$ cat src/rtl/logic_unit_serial_pkg.sv
// Shared definitions for the serial logic unit:
// logic opcodes and FSM state encoding.
package logic_unit_serial_pkg;

  localparam logic [2:0] LOGIC_AND  = 3'b000;
  localparam logic [2:0] LOGIC_OR   = 3'b001;
  localparam logic [2:0] LOGIC_NOR  = 3'b010;
  localparam logic [2:0] LOGIC_NAND = 3'b011;
  localparam logic [2:0] LOGIC_XOR  = 3'b100;
  localparam logic [2:0] LOGIC_XNOR = 3'b101;
  localparam logic [2:0] LOGIC_NOT  = 3'b110;
  localparam logic [2:0] LOGIC_BUF  = 3'b111;

  typedef enum logic [1:0] {
    ST_IDLE = 2'd0,
    ST_RUN  = 2'd1,
    ST_DONE = 2'd2
  } state_e;

endpackage

$ cat src/rtl/logic_unit_serial_slice.sv
// logic_slice: combinational SLICE_WIDTH-bit logic op from gate primitives.
// Ports: OPR opcode, A_s/B_s slice operands, Y_s slice result.
import logic_unit_serial_pkg::*;

module logic_slice #(
  parameter int SLICE_WIDTH = 4
) (
  input  logic [2:0]             OPR,
  input  logic [SLICE_WIDTH-1:0] A_s,
  input  logic [SLICE_WIDTH-1:0] B_s,
  output logic [SLICE_WIDTH-1:0] Y_s
);

  logic [SLICE_WIDTH-1:0] and_w;
  logic [SLICE_WIDTH-1:0] or_w;
  logic [SLICE_WIDTH-1:0] nor_w;
  logic [SLICE_WIDTH-1:0] nand_w;
  logic [SLICE_WIDTH-1:0] xor_w;
  logic [SLICE_WIDTH-1:0] xnor_w;
  logic [SLICE_WIDTH-1:0] not_w;
  logic [SLICE_WIDTH-1:0] buf_w;

  for (genvar i = 0; i < SLICE_WIDTH; i++) begin : g_bit
    and  u_and  (and_w[i],  A_s[i], B_s[i]);
    or   u_or   (or_w[i],   A_s[i], B_s[i]);
    nor  u_nor  (nor_w[i],  A_s[i], B_s[i]);
    nand u_nand (nand_w[i], A_s[i], B_s[i]);
    xor  u_xor  (xor_w[i],  A_s[i], B_s[i]);
    xnor u_xnor (xnor_w[i], A_s[i], B_s[i]);
    not  u_not  (not_w[i],  A_s[i]);
    buf  u_buf  (buf_w[i],  A_s[i]);
  end

  always_comb begin
    Y_s = '0;
    unique case (OPR)
      LOGIC_AND:  Y_s = and_w;
      LOGIC_OR:   Y_s = or_w;
      LOGIC_NOR:  Y_s = nor_w;
      LOGIC_NAND: Y_s = nand_w;
      LOGIC_XOR:  Y_s = xor_w;
      LOGIC_XNOR: Y_s = xnor_w;
      LOGIC_NOT:  Y_s = not_w;
      LOGIC_BUF:  Y_s = buf_w;
    endcase
  end

endmodule

$ cat src/rtl/logic_unit_serial.sv
// Multi-cycle logic unit: one SLICE_WIDTH slice per clock, START/DONE.
// Ports: CLK, RST(async low), START, OPR, A, B -> BUSY, DONE, Y, ZERO, PARITY.
import logic_unit_serial_pkg::*;

module logic_unit_serial #(
  parameter int DATA_WIDTH  = 32,
  parameter int SLICE_WIDTH = 4
) (
  input  logic                  CLK,
  input  logic                  RST,
  input  logic                  START,
  input  logic [2:0]            OPR,
  input  logic [DATA_WIDTH-1:0] A,
  input  logic [DATA_WIDTH-1:0] B,
  output logic                  BUSY,
  output logic                  DONE,
  output logic [DATA_WIDTH-1:0] Y,
  output logic                  ZERO,
  output logic                  PARITY
);

  localparam int DW     = DATA_WIDTH;
  localparam int SW     = SLICE_WIDTH;
  localparam int NSLICE = DW / SW;
  localparam int CW     = (NSLICE > 1) ? $clog2(NSLICE) : 1;
  localparam logic [CW-1:0] LAST = CW'(NSLICE - 1);

  if ((DATA_WIDTH % SLICE_WIDTH) != 0) begin : g_bad_width
    $error("DATA_WIDTH must be a multiple of SLICE_WIDTH");
  end

  state_e          state_q, state_d;
  logic [CW-1:0]   cnt_q, cnt_d;
  logic [2:0]      opr_q, opr_d;
  logic [DW-1:0]   a_q, a_d;
  logic [DW-1:0]   b_q, b_d;
  logic [DW-1:0]   res_q, res_d;
  logic            nz_q, nz_d;
  logic            par_q, par_d;
  logic [DW-1:0]   y_q, y_d;
  logic            zero_q, zero_d;
  logic            parity_q, parity_d;
  logic            done_q, done_d;
  logic            busy_q, busy_d;

  logic [SW-1:0]    slice_y;
  logic [DW+SW-1:0] res_ext;

  // Operand regs shift right, so the current slice is always bits [SW-1:0].
  logic_slice #(
    .SLICE_WIDTH(SW)
  ) u_slice (
    .OPR (opr_q),
    .A_s (a_q[SW-1:0]),
    .B_s (b_q[SW-1:0]),
    .Y_s (slice_y)
  );

  always_comb begin
    state_d  = state_q;
    cnt_d    = cnt_q;
    opr_d    = opr_q;
    a_d      = a_q;
    b_d      = b_q;
    res_d    = res_q;
    nz_d     = nz_q;
    par_d    = par_q;
    y_d      = y_q;
    zero_d   = zero_q;
    parity_d = parity_q;
    done_d   = 1'b0;
    busy_d   = busy_q;
    // New slice enters at the top; after NSLICE steps slice 0 is at the bottom.
    res_ext  = {slice_y, res_q} >> SW;

    unique case (state_q)
      ST_IDLE, ST_DONE: begin
        state_d = ST_IDLE;
        busy_d  = 1'b0;
        if (START) begin
          state_d = ST_RUN;
          busy_d  = 1'b1;
          opr_d   = OPR;
          a_d     = A;
          b_d     = B;
          cnt_d   = '0;
          nz_d    = 1'b0;
          par_d   = 1'b0;
        end
      end
      ST_RUN: begin
        a_d   = a_q >> SW;
        b_d   = b_q >> SW;
        res_d = res_ext[DW-1:0];
        nz_d  = nz_q | (|slice_y);
        par_d = par_q ^ (^slice_y);
        cnt_d = cnt_q + CW'(1);
        if (cnt_q == LAST) begin
          cnt_d    = '0;
          y_d      = res_ext[DW-1:0];
          zero_d   = ~nz_d;
          parity_d = par_d;
          done_d   = 1'b1;
          busy_d   = 1'b0;
          state_d  = ST_DONE;
        end
      end
      default: begin
        state_d = ST_IDLE;
        busy_d  = 1'b0;
      end
    endcase
  end

  always_ff @(posedge CLK or negedge RST) begin
    if (!RST) begin
      state_q  <= ST_IDLE;
      cnt_q    <= '0;
      opr_q    <= '0;
      a_q      <= '0;
      b_q      <= '0;
      res_q    <= '0;
      nz_q     <= 1'b0;
      par_q    <= 1'b0;
      y_q      <= '0;
      zero_q   <= 1'b1;
      parity_q <= 1'b0;
      done_q   <= 1'b0;
      busy_q   <= 1'b0;
    end else begin
      state_q  <= state_d;
      cnt_q    <= cnt_d;
      opr_q    <= opr_d;
      a_q      <= a_d;
      b_q      <= b_d;
      res_q    <= res_d;
      nz_q     <= nz_d;
      par_q    <= par_d;
      y_q      <= y_d;
      zero_q   <= zero_d;
      parity_q <= parity_d;
      done_q   <= done_d;
      busy_q   <= busy_d;
    end
  end

  assign BUSY   = busy_q;
  assign DONE   = done_q;
  assign Y      = y_q;
  assign ZERO   = zero_q;
  assign PARITY = parity_q;

endmodule
$ cat config.mk
export PLATFORM = ihp-sg13g2
export DESIGN_NAME = logic_unit_serial
export DESIGN_NICKNAME = d
export VERILOG_FILES = /design/src/rtl/logic_unit_serial_pkg.sv /design/src/rtl/logic_unit_serial_slice.sv /design/src/rtl/logic_unit_serial.sv
export SDC_FILE = /design/constraint.sdc
export NUM_CORES = 1
export LEC_CHECK = 0
export ABC_AREA = 1
export BUFFER_PORTS_ARGS = -buffer_cell sg13g2_buf_2
export CAP_MARGIN = 10
export CELL_PAD_IN_SITES_DETAIL_PLACEMENT = 1
export CELL_PAD_IN_SITES_GLOBAL_PLACEMENT = 1
export CORE_UTILIZATION = 45
export CTS_CLUSTER_DIAMETER = 150
export DETAILED_ROUTE_END_ITERATION = 10
export PLACE_DENSITY = 0.85
export SYNTH_ARGS = -nofsm -noshare
export SYNTH_HDL_FRONTEND = slang
export SYNTH_SLANG_ARGS = --single-unit
$ cat constraint.sdc
create_clock -name CLK -period 1.19 [get_ports CLK]
set_input_delay 0.2975 -clock CLK [delete_from_list [all_inputs] [get_ports CLK]]
set_output_delay 0.2975 -clock CLK [all_outputs]
set_load 0.02 [all_outputs]
$ cat ihp-sg13g2_excerpts/config.mk
# Excerpt of ihp-sg13g2/config.mk
# The design's config.mk overrides what is set with ?=.
export DONT_USE_CELLS += \
sg13g2_lgcp_1 \
sg13g2_sighold \
sg13g2_slgcp_1 \
sg13g2_dfrbp_2
export IO_PLACER_V ?= Metal2
export IO_PLACER_H ?= Metal3
export CORE_MARGIN ?= 17.5
export PLACE_DENSITY ?= 0.65
export MIN_ROUTING_LAYER    ?= Metal2
export MAX_ROUTING_LAYER    ?= Metal5
$ cat ihp-sg13g2_excerpts/tech.lef
# Excerpt of ihp-sg13g2/lef/sg13g2_tech.lef
LAYER Metal1
  TYPE ROUTING ;
  DIRECTION HORIZONTAL ;
  PITCH 0.42 ;
  WIDTH 0.16 ;
END Metal1
LAYER Metal2
  TYPE ROUTING ;
  DIRECTION VERTICAL ;
  PITCH 0.48 ;
  WIDTH 0.20 ;
END Metal2
LAYER Metal3
  TYPE ROUTING ;
  DIRECTION HORIZONTAL ;
  PITCH 0.42 ;
  WIDTH 0.20 ;
END Metal3
LAYER Metal4
  TYPE ROUTING ;
  DIRECTION VERTICAL ;
  PITCH 0.48 ;
  WIDTH 0.20 ;
END Metal4
LAYER Metal5
  TYPE ROUTING ;
  DIRECTION HORIZONTAL ;
  PITCH 0.42 ;
  WIDTH 0.20 ;
END Metal5
# Excerpt of ihp-sg13g2/lef/sg13g2_stdcell.lef
SITE CoreSite
  CLASS CORE ;
  SIZE 0.48 BY 3.78 ;
END CoreSite
$ cat ihp-sg13g2_excerpts/setRC.tcl
# Excerpt of ihp-sg13g2/setRC.tcl
# Resistance in kohm and capacitance in pF, per um of wire. Final timing uses extracted values instead.
set_layer_rc -layer Metal2 -resistance 2.53519E-03 -capacitance 1.69121E-04
set_layer_rc -layer Metal3 -resistance 1.54329E-03 -capacitance 1.82832E-04
set_layer_rc -layer Metal4 -resistance 6.31424E-04 -capacitance 1.66454E-04
set_layer_rc -layer Metal5 -resistance 6.84051E-04 -capacitance 8.57431E-05
set_wire_rc -signal -resistance 2.07259E-03 -capacitance 1.73072E-04
set_wire_rc -clock -resistance 2.48603E-03 -capacitance 1.44812E-04
$ cat ihp-sg13g2_excerpts/cells.lib
/* Parts of the Liberty data used for synthesis and timing (excerpt, values as in the source). It
   holds, for a selection of cell families, the type with the most instances after synthesis of the
   first run. Some cells of the worst setup path after synthesis of the first run are included.
   Delay tables are given for some arcs of that path. Of an arc's conditions, only those that set
   its delay on the path are kept. Further tables are examples, with their first few index points
   only. Everything else is left out. */
/* ihp-sg13g2/lib/sg13g2_stdcell_typ_1p20V_25C.lib */
library (sg13g2_stdcell_typ_1p20V_25C) {
  delay_model : table_lookup;
  capacitive_load_unit (1,pf);
  leakage_power_unit : "1pW";
  time_unit : "1ns";
  voltage_unit : "1V";
  nom_temperature : 25;
  nom_voltage : 1.2;
  operating_conditions (sg13g2_stdcell_typ_1p20V_25C) {
    process : 1;
    temperature : 25;
    voltage : 1.2;
  }
  lu_table_template (TIMING_DELAY_7x7ds1) {
    variable_1 : input_net_transition;
    variable_2 : total_output_net_capacitance;
  }
  power_lut_template (passive_POWER_7x1ds1) {
    variable_1 : input_transition_time;
  }
  cell (sg13g2_a221oi_1) {
    area : 14.5152;
    pin (Y) {
      direction : "output";
      function : "!((A1*A2)+(B1*B2)+C1)";
      max_capacitance : 0.3;
      timing () {
        related_pin : "B1";
        timing_sense : negative_unate;
        timing_type : combinational;
        when : "(A1 * !A2 * B2 * !C1)";
        cell_rise (TIMING_DELAY_7x7ds1) {
          index_1 ("0.0186, 0.0966, 0.174, 0.3294, 0.6408, 1.263, 2.5074");
          index_2 ("0.001, 0.0234, 0.039, 0.0648, 0.108, 0.18, 0.3");
          values ( \
            "0.0954356, 0.296232, 0.433787, 0.660945, 1.04095, 1.67418, 2.72955", \
            "0.122105, 0.32595, 0.464102, 0.691878, 1.0722, 1.70558, 2.76193", \
            "0.141586, 0.351917, 0.490416, 0.718543, 1.0994, 1.73289, 2.78956", \
            "0.169938, 0.40228, 0.54362, 0.772564, 1.15366, 1.78748, 2.84372", \
            "0.207464, 0.48954, 0.64349, 0.881386, 1.26593, 1.90095, 2.95675", \
            "0.254606, 0.618826, 0.801697, 1.06937, 1.4767, 2.12261, 3.17955", \
            "0.323366, 0.80188, 1.03714, 1.36095, 1.83484, 2.5348, 3.6255" \
          );
        }
      }
    }
    pin (A1) {
      direction : "input";
      capacitance : 0.00296655;
    }
    pin (A2) {
      direction : "input";
      capacitance : 0.00300247;
    }
    pin (B1) {
      direction : "input";
      capacitance : 0.00292453;
    }
    pin (B2) {
      direction : "input";
      capacitance : 0.00302059;
    }
    pin (C1) {
      direction : "input";
      capacitance : 0.0028559;
    }
  }
  cell (sg13g2_buf_2) {
    area : 9.072;
    pin (X) {
      direction : "output";
      function : "A";
      max_capacitance : 0.6;
      timing () {
        related_pin : "A";
        timing_sense : positive_unate;
        timing_type : combinational;
        cell_fall (TIMING_DELAY_7x7ds1) {
          index_1 ("0.0186, 0.0966, 0.174, 0.3294, 0.6408, 1.263, 2.5074");
          index_2 ("0.001, 0.0468, 0.078, 0.1296, 0.216, 0.36, 0.6");
          values ( \
            "0.0610477, 0.122568, 0.157706, 0.215185, 0.311077, 0.470558, 0.736255", \
            "0.0973287, 0.160149, 0.195372, 0.252816, 0.348678, 0.508213, 0.773823", \
            "0.121182, 0.185907, 0.221283, 0.278717, 0.374545, 0.533945, 0.799671", \
            "0.154834, 0.224317, 0.259635, 0.317004, 0.4127, 0.572011, 0.837483", \
            "0.200369, 0.278554, 0.314848, 0.371552, 0.466412, 0.625818, 0.890958", \
            "0.25536, 0.348347, 0.386094, 0.442896, 0.537948, 0.696205, 0.961124", \
            "0.323575, 0.436744, 0.478766, 0.539276, 0.635419, 0.794093, 1.05872" \
          );
        }
      }
    }
    pin (A) {
      direction : "input";
      capacitance : 0.00261926;
    }
  }
  cell (sg13g2_dfrbpq_1) {
    area : 48.9888;
    cell_leakage_power : 510.516;
    pin (Q) {
      direction : "output";
      function : "IQ";
      max_capacitance : 0.3;
    }
    pin (CLK) {
      direction : "input";
      capacitance : 0.00276968;
      internal_power () {
        rise_power (passive_POWER_7x1ds1) {
          index_1 ("0.0186, 0.0966");
          values ( \
            "0.0110468, 0.0106605" \
          );
        }
      }
    }
    pin (D) {
      direction : "input";
      capacitance : 0.00141962;
    }
    pin (RESET_B) {
      direction : "input";
      capacitance : 0.00508666;
    }
    ff (IQ,IQN) {
      clear : "RESET_B'";
      clocked_on : "CLK";
      next_state : "D";
    }
  }
  cell (sg13g2_inv_1) {
    area : 5.4432;
    cell_leakage_power : 63.0032;
    pin (Y) {
      direction : "output";
      function : "!(A)";
      max_capacitance : 0.3;
    }
    pin (A) {
      direction : "input";
      capacitance : 0.00286745;
    }
  }
  cell (sg13g2_nand2_1) {
    area : 7.2576;
    cell_leakage_power : 81.2456;
    pin (Y) {
      direction : "output";
      function : "!(A*B)";
      max_capacitance : 0.3;
      timing () {
        related_pin : "B";
        timing_sense : negative_unate;
        timing_type : combinational;
        cell_rise (TIMING_DELAY_7x7ds1) {
          index_1 ("0.0186, 0.0966, 0.174, 0.3294, 0.6408, 1.263, 2.5074");
          index_2 ("0.001, 0.0234, 0.039, 0.0648, 0.108, 0.18, 0.3");
          values ( \
            "0.0264791, 0.090237, 0.133536, 0.204924, 0.324401, 0.523744, 0.855106", \
            "0.0522366, 0.133473, 0.178013, 0.249646, 0.36911, 0.568743, 0.899858", \
            "0.0659379, 0.1681, 0.217453, 0.29175, 0.411651, 0.610547, 0.942475", \
            "0.0840519, 0.222351, 0.284003, 0.369849, 0.497313, 0.699015, 1.03054", \
            "0.106256, 0.301444, 0.384298, 0.495999, 0.649235, 0.869541, 1.20945", \
            "0.131124, 0.403961, 0.522651, 0.673976, 0.877915, 1.15026, 1.53505", \
            "0.154918, 0.530652, 0.699457, 0.919187, 1.20134, 1.57142, 2.06205" \
          );
        }
      }
    }
    pin (A) {
      direction : "input";
      capacitance : 0.00288593;
    }
    pin (B) {
      direction : "input";
      capacitance : 0.00297812;
    }
  }
  cell (sg13g2_nor3_1) {
    area : 9.072;
    cell_leakage_power : 95.0841;
    pin (Y) {
      direction : "output";
      function : "!(A+B+C)";
      max_capacitance : 0.3;
    }
    pin (A) {
      direction : "input";
      capacitance : 0.00301098;
    }
    pin (B) {
      direction : "input";
      capacitance : 0.00302226;
    }
    pin (C) {
      direction : "input";
      capacitance : 0.00289876;
    }
  }
}
## After elaboration in Yosys (flattened, before gate mapping)

Cells that the tools add are included.
Widths: inputs -> output; s select.

| storage, ports and cells | value |
|---|---|
| register bits | 142 |
| input bits | 70 |
| output and inout port bits | 36 |
| logic and storage cells | 85 |

| operators by class | value |
|---|---|
| add/sub/neg operators | 1 |
| equal/unequal tests | 12 |
| multiplexer cells | 19 |
| bitwise gates (word level) | 31 |
| reduce and logical (&&, ||, !) cells | 9 |

Operators with widths:

| kind | number |
|---|---|
| $pmux 32 s2 | 2 |
| $mux 32 | 2 |
| $pmux 4 s8 | 1 |
| $eq 3x3->1 const B | 5 |
| $not 1->1 | 13 |
| $eq 3x2->1 const B | 2 |
| $mux 1 | 6 |
| $mux 3 | 2 |
| $pmux 1 s2 | 3 |
| $pmux 3 s2 | 1 |
| $reduce_and 2->1 | 3 |
| $or 1x1->1 | 5 |
| $xor 1x1->1 | 5 |
| $and 1x1->1 | 4 |
| $ne 2x2->1 const B | 2 |
| $pmux 2 s2 | 1 |
| $reduce_or 4->1 | 1 |
| $reduce_xor 4->1 | 1 |
| $xnor 1x1->1 | 4 |
| $add 3x1->3 const B | 1 |
| $eq 3x1->1 const B | 1 |
| $logic_not 3->1 | 1 |
| $eq 2x1->1 const B | 1 |
| $eq 2x2->1 const B | 1 |
| 4 further kinds | 4 |

## Longest topological paths before layout

Gate-level depths: netlist of the first run.

| depth | value |
|---|---|
| depth after elaboration | 6 |
| gate-level depth with buffers | 14 |
| depth with buffers taken out | 14 |

## Modules after synthesis

From an unflattened synthesis of the first run, not the netlist that was laid out.

| unflattened totals | value |
|---|---|
| cells, all modules | 657 |
| area, all modules | 11278.2 µm² |

Modules (own cells, without submodules):

| module | times used | cells each | area each (µm²) | seq. area each (µm²) |
|---|---|---|---|---|
| logic_unit_serial | 1 | 571 | 10559.7 | 6711.5 |
| logic_slice | 1 | 86 | 718.5 | 0.0 |

## Worst setup path after synthesis of the first run

Ideal clock, no wire load.

| path | value |
|---|---|
| path kind | input to register |
| start point | input port START |
| end point | register a_q[10] |
| setup time | 0.138 ns |
| arrival | 0.956 ns |
| data required time | 1.052 ns |
| path slack | 0.096 ns |
| cell stages on the path | 8 |
| buffers on the path | 4 |
| path through | buf_2 -> nand2_1 -> buf_2 -> nand2_1 -> inv_2 -> buf_4 -> buf_2 -> a221oi_1 |

| on the way | value |
|---|---|
| cells in the longest elaborated chain, start to end | 2 |

Ends and longest elaborated chain:

| item | RTL line | source |
|---|---|---|
| from (decl) | logic_unit_serial.sv:11 | `input logic START,` |
| $ne 2x2->1 (no source line) | - |  |
| $reduce_and 2->1 (no source line) | - |  |
| to (signal assigned) | logic_unit_serial.sv:120 | `a_q <= '0;` |
| to (signal assigned) | logic_unit_serial.sv:134 | `a_q <= a_d;` |
| to (decl) | logic_unit_serial.sv:35 | `logic [DW-1:0] a_q, a_d;` |

Every way passes these cells.
A chain may end at the register's enable or synchronous reset.

## Worst setup path in the final report of the first run

| path | value |
|---|---|
| start point | register opr_q[1] |
| end point | register par_q |

| on the way | value |
|---|---|
| cells in the longest elaborated chain, start to end | 5 |
| elaborated cells on any way between the ends | 12 |
| classes of those cells | eq/ne: 7; mux: 2; bitwise: 1; reduce/logical: 2 |

Ends and longest elaborated chain:

| item | RTL line | source |
|---|---|---|
| from (decl) | logic_unit_serial.sv:34 | `logic [2:0] opr_q, opr_d;` |
| from (signal assigned) | logic_unit_serial.sv:133 | `opr_q <= opr_d;` |
| $eq 3x3->1, or another cell as far along | logic_unit_serial_slice.sv:36 | `unique case (OPR)` |
| $pmux 4 s8 (*) | logic_unit_serial_slice.sv:36 |  |
| $reduce_xor 4->1 (*) | logic_unit_serial.sv:96 | `par_d = par_q ^ (^slice_y);` |
| $xor 1x1->1 (*) | logic_unit_serial.sv:96 |  |
| $pmux 1 s2 (*) | logic_unit_serial.sv:76 | `unique case (state_q)` |
| to (signal assigned) | logic_unit_serial.sv:138 | `par_q <= par_d;` |
| to (decl) | logic_unit_serial.sv:39 | `logic par_q, par_d;` |

Mark *: on every way between the ends. The rest lies on a longest branch, timed or not.

## The excerpt's cells in the synthesized netlist of the first run

Cells by type:

| library cell | number | area of all instances (µm²) |
|---|---|---|
| dfrbpq_1 | 137 | 6711.5 |
| inv_1 | 94 | 511.7 |
| nand2_1 | 62 | 450.0 |
| nor3_1 | 55 | 499.0 |
| a221oi_1 | 54 | 783.8 |
| buf_2 | 5 | 45.4 |
| types not in the excerpt (19) | 242 | 2255.2 |
| all cells | 649 | 11256.4 |

## Cell delays on the worst setup path before layout of the first run

Ideal clock, no wire load.

| launch | value |
|---|---|
| path kind | input to register |
| input arrival | 0.2975 ns |

Arc by arc:

| library cell | arc | edges | slew at the input (ns) | load capacitance (pF) | cell delay (ns) |
|---|---|---|---|---|---|
| buf_2 | A->X | rise->rise | 0.0000 | 0.0279 | 0.0882 |
| nand2_1 | B->Y | rise->fall | 0.0669 | 0.0026 | 0.0574 |
| buf_2 | A->X | fall->fall | 0.0392 | 0.0256 | 0.1039 |
| nand2_1 | B->Y | fall->rise | 0.0518 | 0.0081 | 0.0599 |
| inv_2 | A->Y | rise->fall | 0.0518 | 0.0125 | 0.0412 |
| buf_4 | A->X | fall->fall | 0.0306 | 0.0287 | 0.0874 |
| buf_2 | A->X | fall->fall | 0.0369 | 0.0293 | 0.1078 |
| a221oi_1 | B1->Y | fall->rise | 0.0570 | 0.0014 | 0.1123 |

| at the end point | value |
|---|---|
| arrival | 0.9556 ns |
| data required time | 1.0518 ns |
| path slack | 0.0962 ns |

==> results of run 1 <==
## how the worst max path moves through the flow
stage / endpoint / depth (start not counted) / startpoint
4_1_cts: par_q / 10 / opr_q[1]
3_3_place_gp: a_q[24] / 7 / START
5_1_grt: par_q / 14 / opr_q[1]
3_5_place_dp: a_q[25] / 7 / START
2_1_floorplan: a_q[10] / 8 / START
6_report: par_q / 15 / opr_q[1]
## power breakdown
part           switching [uW]  total [uW]  internal [uW]
registers                 796       10100           9260
logic                    5020        7920           2900
clock network            1810        5810           4010
total                    7620       23800          16200
## flip-flops by register name, summed over array words and instances, names as in the netlist
name / cells
Y: 32
a_q: 32
b_q: 32
res_q: 28
cnt_q: 3
opr_q: 3
state_q: 2
DONE: 1
PARITY: 1
ZERO: 1
nz_q: 1
par_q: 1
## per-stage QoR
step                      instance area, um2  hold slack, ps
after floorplan                        11300             268
after global placement                 12700             274
after detailed placement               12700             280
after CTS                              14400            86.1
after global routing                   14600            85.5
final                                  14600             105
## area by class of cell
class / instances / area (um2)
sequential: 137 / 6720
fill: 1564 / 9770
multi-input combinational: 368 / 3630
inverter: 102 / 588
clock inverter: 9 / 49.0
clock buffer: 49 / 1500
timing repair buffer: 236 / 2140
## layout by cell type (no fill, tap or decap)
master,count
a21oi_1,41
inv_2,6
dfrbpq_2,6
nand2b_1,1
nor2_1,49
nor3_2,1
nor2_2,15
nor2b_2,6
buf_1,84
buf_4,11
a22oi_1,3
mux2_1,4
nand3_1,21
nor3_1,55
nand2_1,46
inv_1,101
buf_16,16
o21ai_1,39
xor2_1,1
inv_4,4
buf_2,135
nor2b_1,2
nand2b_2,2
buf_8,39
dfrbpq_1,131
a21oi_2,1
a221oi_1,54
nand2_2,27
## metal layers
layer / global-route usage / vias up / routed length [um]
Metal5: 0 / - / 37
Metal4: 0.00932 / 6 / 2960
Metal3: 0.145 / 356 / 12000
Metal2: 0.311 / 3105 / 18500
Metal1: - / 2799 / -
## critical path, stage by stage, from the launching register on
cell and delay, ps:
dfrbpq_2 230, inv_4 40, nor2_2 70, buf_2 100, buf_1 90, nand3_1 110, nand2_2 70, nor2b_2 40
nor2b_2 90, nand2_2 60, nand2_2 50, nand2b_2 40, nand2_1 110, nand2b_2 80, nand3_1 110, nand2_1 80
## logic make-up (layout without fill, tap and decap cells)
| family | after synthesis | in the layout | synth area share |
|---|---|---|---|
| XOR/XNOR | 1 | 1 | 0.00129 |
| multiplexers | 4 | 4 | 0.00645 |
| AO/OA/AOI/OAI | 138 | 138 | 0.138 |
| buffers and inverters | 144 | 396 | 0.0880 |
| AND/OR/NAND/NOR | 225 | 225 | 0.170 |
| flip-flops | 137 | 137 | 0.596 |
## timing repair
action / in CTS / in global routing
pin swaps: 9 / 20
setup buffers: 9 / 15
endpoints found under the setup margin: 15 / 88
resized for setup: 16 / 45
==> impl_metrics.yaml, run 1 <==
clocking:
  htree_levels: 5
  cts_root_buffer: "buf_8"
  clk_latency_ps: 370
  numCtsBuffers: 49
  hold_buffers: 0
  clk_pin_slew_ps: 30
  clock-sinks: 137
  cts_tree: "done"
  cts_buffer_depth: 3
synth:
  ys_top_cells_by_count: "dfrbpq_1 (137), inv_1 (94), nand2_1 (62), nor3_1 (55), a221oi_1 (54)"
  seq_area_frac_synth: 0.596
  synth_area_um2: 11300
  syn_avg_cell_area_um2: 17.3
  netlist-cell-type-count: 25
  synth_top_area_frac: 0.596
  yosys_most_used_dff: "dfrbpq_1"
  syn_nets: 719
  synthTopCellsByArea: "dfrbpq_1 (60%), a221oi_1 (7.0%), inv_1 (4.5%)"
  yosysTopAreaCell: "dfrbpq_1"
  syn-instance-count: 649
  synth_seq_cells: 137
  synth.most_common_cell: "dfrbpq_1"
  ys_warn_count: 1
grt:
  grt.total_usage: 0.112
  grt_pass1_vias: 6248
  grt_overflow: 0
  grt_pass1_wl_mm: 46.7
  grt_max_degree: 17
  antenna_found_initial: 0
sta:
  rsz0062_at_grt: "true"
  fin_setup_tns_ps: -1660
  clock_skew_ps: 6.16
  fmax_mhz: 664
  tightest_slew_ps: 252
  relSlewSlack: 0.900
  min_period_ps: 1510
  finalCritPeriodShare: 1.27
  drv_slew: 0
  finalHoldViolations: 0
  fanout_violations: 1
  setup_viol: 9
  setup_slack_ps: -316
drt:
  dr.pass1.iters: 5
  drc_errors: 0
  route.vias.total: 6266
  drtIter0Drc: 586
  routedWlPerCell_um: 37.1
  viasPerCell: 6.95
  drt_wl_total_mm: 33.5
  ant_nets: 0
critical_path:
  r2r_end: "par_q"
  worstPathArrival_ps: 1750
  start_kind: "register"
  cp.required_ps: 1430
  worst-r2r-setup-slack_ps: -320
  r2r_cells: 15
  worstSetupPathType: "reg -> reg"
  r2r-start: "opr_q[1]"
  crit_fanout: 5
  end_kind: "register"
final_layout:
  diodes: 0
  final_core_util: 0.599
  drive_above_1_share: 0.299
  finalNonFillerCells: 901
  layout.nets: 964
  area_growth_pct: 29.9
floorplan:
  die_h_um: 193
  die_x_um: 193
  num_io_pins: 106
  coreArea_um2: 24400
  rows: 41
  start_util: 0.461
  tapCellCount: 0
  dieArea_um2: 37300
run_status:
  status: "complete, but fails checks"
  violations: "max-fanout violations, negative setup slack"
min_path:
  min_path_type: "in -> reg"
  holdPathEnd: "a_q[30]"
  min-delay-start: "A[30]"
  min_path_cells: 3
pwr:
  power.total_uw: 23800
  cellLeakagePower_uw: 0.623
  power_density_nw_per_um2: 1630
  ir_drop_mv: 21.5
place:
  place_inst: 819
  place_congestion: 0.536
  port-buffer-count: 105
  pre_cts_ws_ps: -121
  dp_hpwl_mm: 19.2
job:
  drv_cap: 0
Note: power is estimated with default switching activity, not from simulation.
==> run 2: changes to the inputs <==
--- a/config.mk
+++ b/config.mk
@@ -14,6 +14,7 @@
 export CTS_CLUSTER_DIAMETER = 150
 export DETAILED_ROUTE_END_ITERATION = 10
 export PLACE_DENSITY = 0.85
+export SLEW_MARGIN = 20
 export SYNTH_ARGS = -nofsm -noshare
 export SYNTH_HDL_FRONTEND = slang
 export SYNTH_SLANG_ARGS = --single-unit
==> constraint.sdc (replaced) <==
create_clock -name CLK -period 1.19 [get_ports CLK]
set_input_delay 0.0595 -clock CLK [delete_from_list [all_inputs] [get_ports CLK]]
set_output_delay 0.0595 -clock CLK [all_outputs]
set_load 0.02 [all_outputs]
==> impl_metrics.yaml, run 2 (synthesized netlist as in run 1, its figures left out) <==
grt:
  grt.total_usage: 0.131
  grt_pass1_vias: 6722
  grt_overflow: 0
  antenna_found_initial: 0
  grt_pass1_wl_mm: 53.9
  grt_max_degree: 17
final_layout:
  postLayoutCellArea_um2: 16100
  nFillCells: 1481
  final_cell_mix: "buf_2 (133), dfrbpq_1 (130), inv_1 (101)"
  drive_above_1_share: 0.306
  multi_input_area_um2: 3730
  final_core_util: 0.659
  seqCellArea_um2: 6720
  area_growth_pct: 42.8
  diodes: 0
  layout.nets: 1037
  final_common_cell: "buf_2"
clocking:
  htree_levels: 5
  cts_root_buffer: "buf_8"
  numCtsBuffers: 49
  clk_pin_slew_ps: 30
  clk_latency_ps: 380
  cts_tree: "done"
  clock-sinks: 137
  cts_buffer_depth: 3
drt:
  wl_metal2_mm: 21.3
  route.vias.total: 7075
  drc_errors: 0
  ant_nets: 0
  wl_metal4_mm: 4.96
  routedWlPerCell_um: 41.6
  drtIter0Drc: 901
  route.metal3.wl_mm: 14.2
  drt_wl_total_mm: 40.5
  dr.pass1.iters: 7
  viasPerCell: 7.26
  top_layer: "Metal5"
min_path:
  min_path_cells: 4
  min_path_type: "in -> reg"
  holdPathEnd: "state_q[0]"
  min-delay-start: "START"
sta:
  drv_slew: 0
  tightest_slew_ps: 290
  fmax_mhz: 649
  setup_slack_ps: -351
  clock_skew_ps: 11.8
  finalCritPeriodShare: 1.30
  setup_viol: 14
  fanout_violations: 1
  finalHoldViolations: 0
  rsz0062_at_grt: "true"
  relSlewSlack: 0.884
  min_period_ps: 1540
floorplan:
  rows: 41
  start_util: 0.461
  num_io_pins: 106
  dieArea_um2: 37300
  die_h_um: 193
  tapCellCount: 0
  coreArea_um2: 24400
  die_x_um: 193
critical_path:
  end_kind: "register"
  crit_chain: "buf_2 -> nor3_2 -> nand2_1 -> o21ai_1 -> nor2_1 -> nand3_1 -> xor2_1 -> buf_2 -> nand2b_2 -> nand3_1 -> nand2_1"
  r2r-start: "opr_q[1]"
  crit_fanout: 5
  r2r_end: "par_q"
  start_kind: "register"
  cp.required_ps: 1440
  worst-r2r-setup-slack_ps: -350
  slowest_delay_ps: 220
  worstPathArrival_ps: 1790
  cpMaxStageDelayCell: "dfrbpq_2"
  worstSetupPathType: "reg -> reg"
  r2r_cells: 11
job:
  drv_cap: 0
run_status:
  status: "complete, but fails checks"
  violations: "max-fanout violations, negative setup slack"
place:
  port-buffer-count: 105
  place_congestion: 0.545
  dp_hpwl_mm: 18.8
  placed_area_um2: 12800
pwr:
  power_density_nw_per_um2: 1580
  cellLeakagePower_uw: 0.558
  ir_drop_mv: 22.0
run 2: cell types whose count changed in the layout (fill, tap and decap cells not counted), moves of 3 or more:
cell,change
nand2_1,+3
nor2_2,+14
nor2_1,-14
a21oi_2,+8
dlygate4sd3_1,+68
a21oi_1,-8
buf_8,+7
nand2_2,-3
run 2: timing repair:
action / in CTS / in global routing
setup endpoints to repair: 39 / 108
hold buffers: 68 / 0
pin swaps: 12 / 22
setup buffers: 5 / 16
endpoints found under the hold margin: 70 / 0
resized for setup: 26 / 82
run 2: where the power goes:
group          internal [uW]  switching, uW
registers               9260            934
logic                   3470           5660
clock network           4010           2000
run 2: worst max-delay path, delay by kind of cell (launching register included):
kind,cells,cell delay (ps)
AO/OA/AOI/OAI,1,80
XOR/XNOR,1,150
buffers and inverters,2,220
flip-flops,1,220
AND/OR/NAND/NOR,7,740
run 2: stage by stage:
stage / setup WS, ps / TNS [ps] / hold slack, ps / cells / power (uW)
2_1_floorplan: 106 / 0 / 157 / 649 / 14000
3_3_place_gp: 16.8 / 0 / 236 / 826 / 15900
3_5_place_dp: -113 / -648 / 243 / 828 / 16400
4_1_cts: -112 / -450 / 37.6 / 959 / 23000
5_1_grt: -432 / -3130 / 50.5 / 974 / 26200
6_report: -351 / -1570 / 78.5 / 974 / 25300
run 2: worst max-delay path by stage:
| stage | from | end | slack (ps) |
|---|---|---|---|
| 2_1_floorplan | state_q[0] | Y[30] | 110 |
| 3_3_place_gp | opr_q[1] | PARITY | 20 |
| 3_5_place_dp | opr_q[1] | PARITY | -110 |
| 4_1_cts | opr_q[1] | PARITY | -110 |
| 5_1_grt | opr_q[1] | par_q | -430 |
| 6_report | opr_q[1] | par_q | -350 |
run 2: cell type report:
type	count	area share
clock buffers	49	0.0936
clock inverters	9	0.00305
inverters	102	0.0373
multi-input cells	368	0.232
flip-flops and latches	137	0.418
repair buffers	309	0.216
run 2: metal layers:
metal   track usage  up-vias
Metal1            -     2955
Metal2        0.368     3559
Metal3        0.161      546
Metal4       0.0185       15
Metal5            0        -
==> run 3: changes to the inputs <==
--- a/config.mk
+++ b/config.mk
@@ -10,10 +10,10 @@
 export CAP_MARGIN = 10
 export CELL_PAD_IN_SITES_DETAIL_PLACEMENT = 1
 export CELL_PAD_IN_SITES_GLOBAL_PLACEMENT = 1
-export CORE_UTILIZATION = 45
+export CORE_UTILIZATION = 41
 export CTS_CLUSTER_DIAMETER = 150
 export DETAILED_ROUTE_END_ITERATION = 10
-export PLACE_DENSITY = 0.85
+export PLACE_DENSITY = 0.82
 export SLEW_MARGIN = 20
 export SYNTH_ARGS = -nofsm -noshare
 export SYNTH_HDL_FRONTEND = slang
==> constraint.sdc (replaced) <==
create_clock -name CLK -period 1.4 [get_ports CLK]
set_input_delay 0.07 -clock CLK [delete_from_list [all_inputs] [get_ports CLK]]
set_output_delay 0.07 -clock CLK [all_outputs]
set_load 0.02 [all_outputs]
==> impl_metrics.yaml, run 3 (synthesized netlist as in run 1, its figures left out) <==
pwr:
  power_density_nw_per_um2: 1250
  cellLeakagePower_uw: 0.745
  power.total_uw: 19000
  ir_drop_mv: 18.5
sta:
  setup_slack_ps: 83.8
  finalHoldViolations: 0
  setup_viol: 0
  drv_slew: 0
  clock_skew_ps: 9.84
  whs_ps: 94.7
  fmax_mhz: 760
  relSlewSlack: 0.892
  min_period_ps: 1320
  fanout_violations: 1
  tightest_slew_ps: 270
  finalCritPeriodShare: 0.940
drt:
  routedWlPerCell_um: 31.1
  drt_wl_total_mm: 29.2
  dr.pass1.iters: 5
  drc_errors: 0
  route.vias.total: 5860
  ant_nets: 0
  drtIter0Drc: 471
  viasPerCell: 6.24
critical_path:
  worstPathArrival_ps: 1520
  end_kind: "register"
  start_kind: "register"
  worstSetupPathType: "reg -> reg"
  crit_fanout: 8
  cp.required_ps: 1610
  cpMaxStageDelayCell: "a221oi_1"
  crit_chain: "inv_2 -> nor2_2 -> inv_4 -> nand2_1 -> inv_2 -> buf_2 -> buf_2 -> a221oi_1"
  slowest_delay_ps: 200
final_layout:
  final_cell_mix: "dfrbpq_1 (134), buf_2 (118), inv_1 (103)"
  diodes: 0
  multi_input_area_um2: 3560
  seqCellArea_um2: 6720
  layout.nets: 1002
  area_growth_pct: 35.3
  final_common_cell: "dfrbpq_1"
  final_core_util: 0.567
  nFillCells: 1748
  drive_above_1_share: 0.226
grt:
  grt_max_degree: 17
  grt.total_usage: 0.0986
  antenna_found_initial: 0
  grt_pass1_wl_mm: 44.9
  grt_overflow: 0
  grt_pass1_vias: 6241
floorplan:
  start_util: 0.419
  rows: 43
  die_x_um: 201
  num_io_pins: 106
  coreArea_um2: 26800
  die_h_um: 201
  tapCellCount: 0
  dieArea_um2: 40300
clocking:
  clock-sinks: 137
  htree_levels: 5
  cts_tree: "done"
  clk_latency_ps: 370
  cts_buffer_depth: 3
  clk_pin_slew_ps: 30
  numCtsBuffers: 49
  cts_root_buffer: "buf_8"
place:
  port-buffer-count: 105
  place_congestion: 0.533
  pre_cts_ws_ps: 93.9
  dp_hpwl_mm: 18.5
job:
  drv_cap: 0
run_status:
  violations: "max-fanout violations"
  status: "complete, but fails checks"
min_path:
  min_path_type: "in -> reg"
==> run 3: changes by cell type in the layout (fill, tap and decap cells not counted), sizes merged <==
cell         delta
dlygate4sd3     -1
buf            -34
==> run 3: timing repair <==
action / 4_1_cts / 5_1_grt
endpoints found under the hold margin: 67 / 0
setup buffers: 0 / 2
resized for setup: 0 / 6
setup endpoints to repair: 0 / 8
hold buffers: 67 / 0
==> run 3: cell type report <==
cell class                      count  area share
Sequential cell                   137       0.441
Multi-Input combinational cell    368       0.234
Timing Repair Buffer              274       0.186
Clock buffer                       49      0.0988
Inverter                          102      0.0376
Clock inverter                      9     0.00322
==> run 3: worst max-delay path, delay by kind of cell (launching register included) <==
kind,cells,cell delay (ps)
compound gates,1,200
buf+inv,5,520
flops,1,190
simple gates,2,250
==> run 3: worst paths after layout <==
kind / start / end / slack (ps) / depth (start not counted)
worst max-delay path: state_q[0] / a_q[26] / 80 / 8
worst min-delay path: START / b_q[29] / 90 / 4
worst max register to register: state_q[0] / a_q[26] / 80 / 8
worst min register to register: res_q[14] / res_q[10] / 280 / 2
max in group asynchronous: RST / a_q[10] / 900 / 3
min in group asynchronous: RST / res_q[28] / 120 / 2
==> run 3: routing by layer <==
metal / GRT usage / wire length, um / vias to the layer above / part of all wire
Metal2: 0.273 / 17100 / 2833 / 0.58
Metal5: 0 / 0 / - / 0
Metal3: 0.133 / 11100 / 147 / 0.38
Metal1: - / - / 2880 / -
Metal4: 0.00433 / 1070 / 0 / 0.037
==> run 3: where the power goes <==
part           total, uW  internal [uW]  switching [uW]
combinational       5640           2070            3570
sequential          8470           7860             610
clock               4890           3400            1490
total              19000          13300            5670
==> run 3: metrics by stage <==
stage               setup TNS, ps  cell area [um2]  cells
detailed placement              0            12600    812
floorplan                       0            11300    649
finish                          0            15200    939
CTS                             0            15200    937
global placement                0            12600    812
global route                -59.6            15200    939
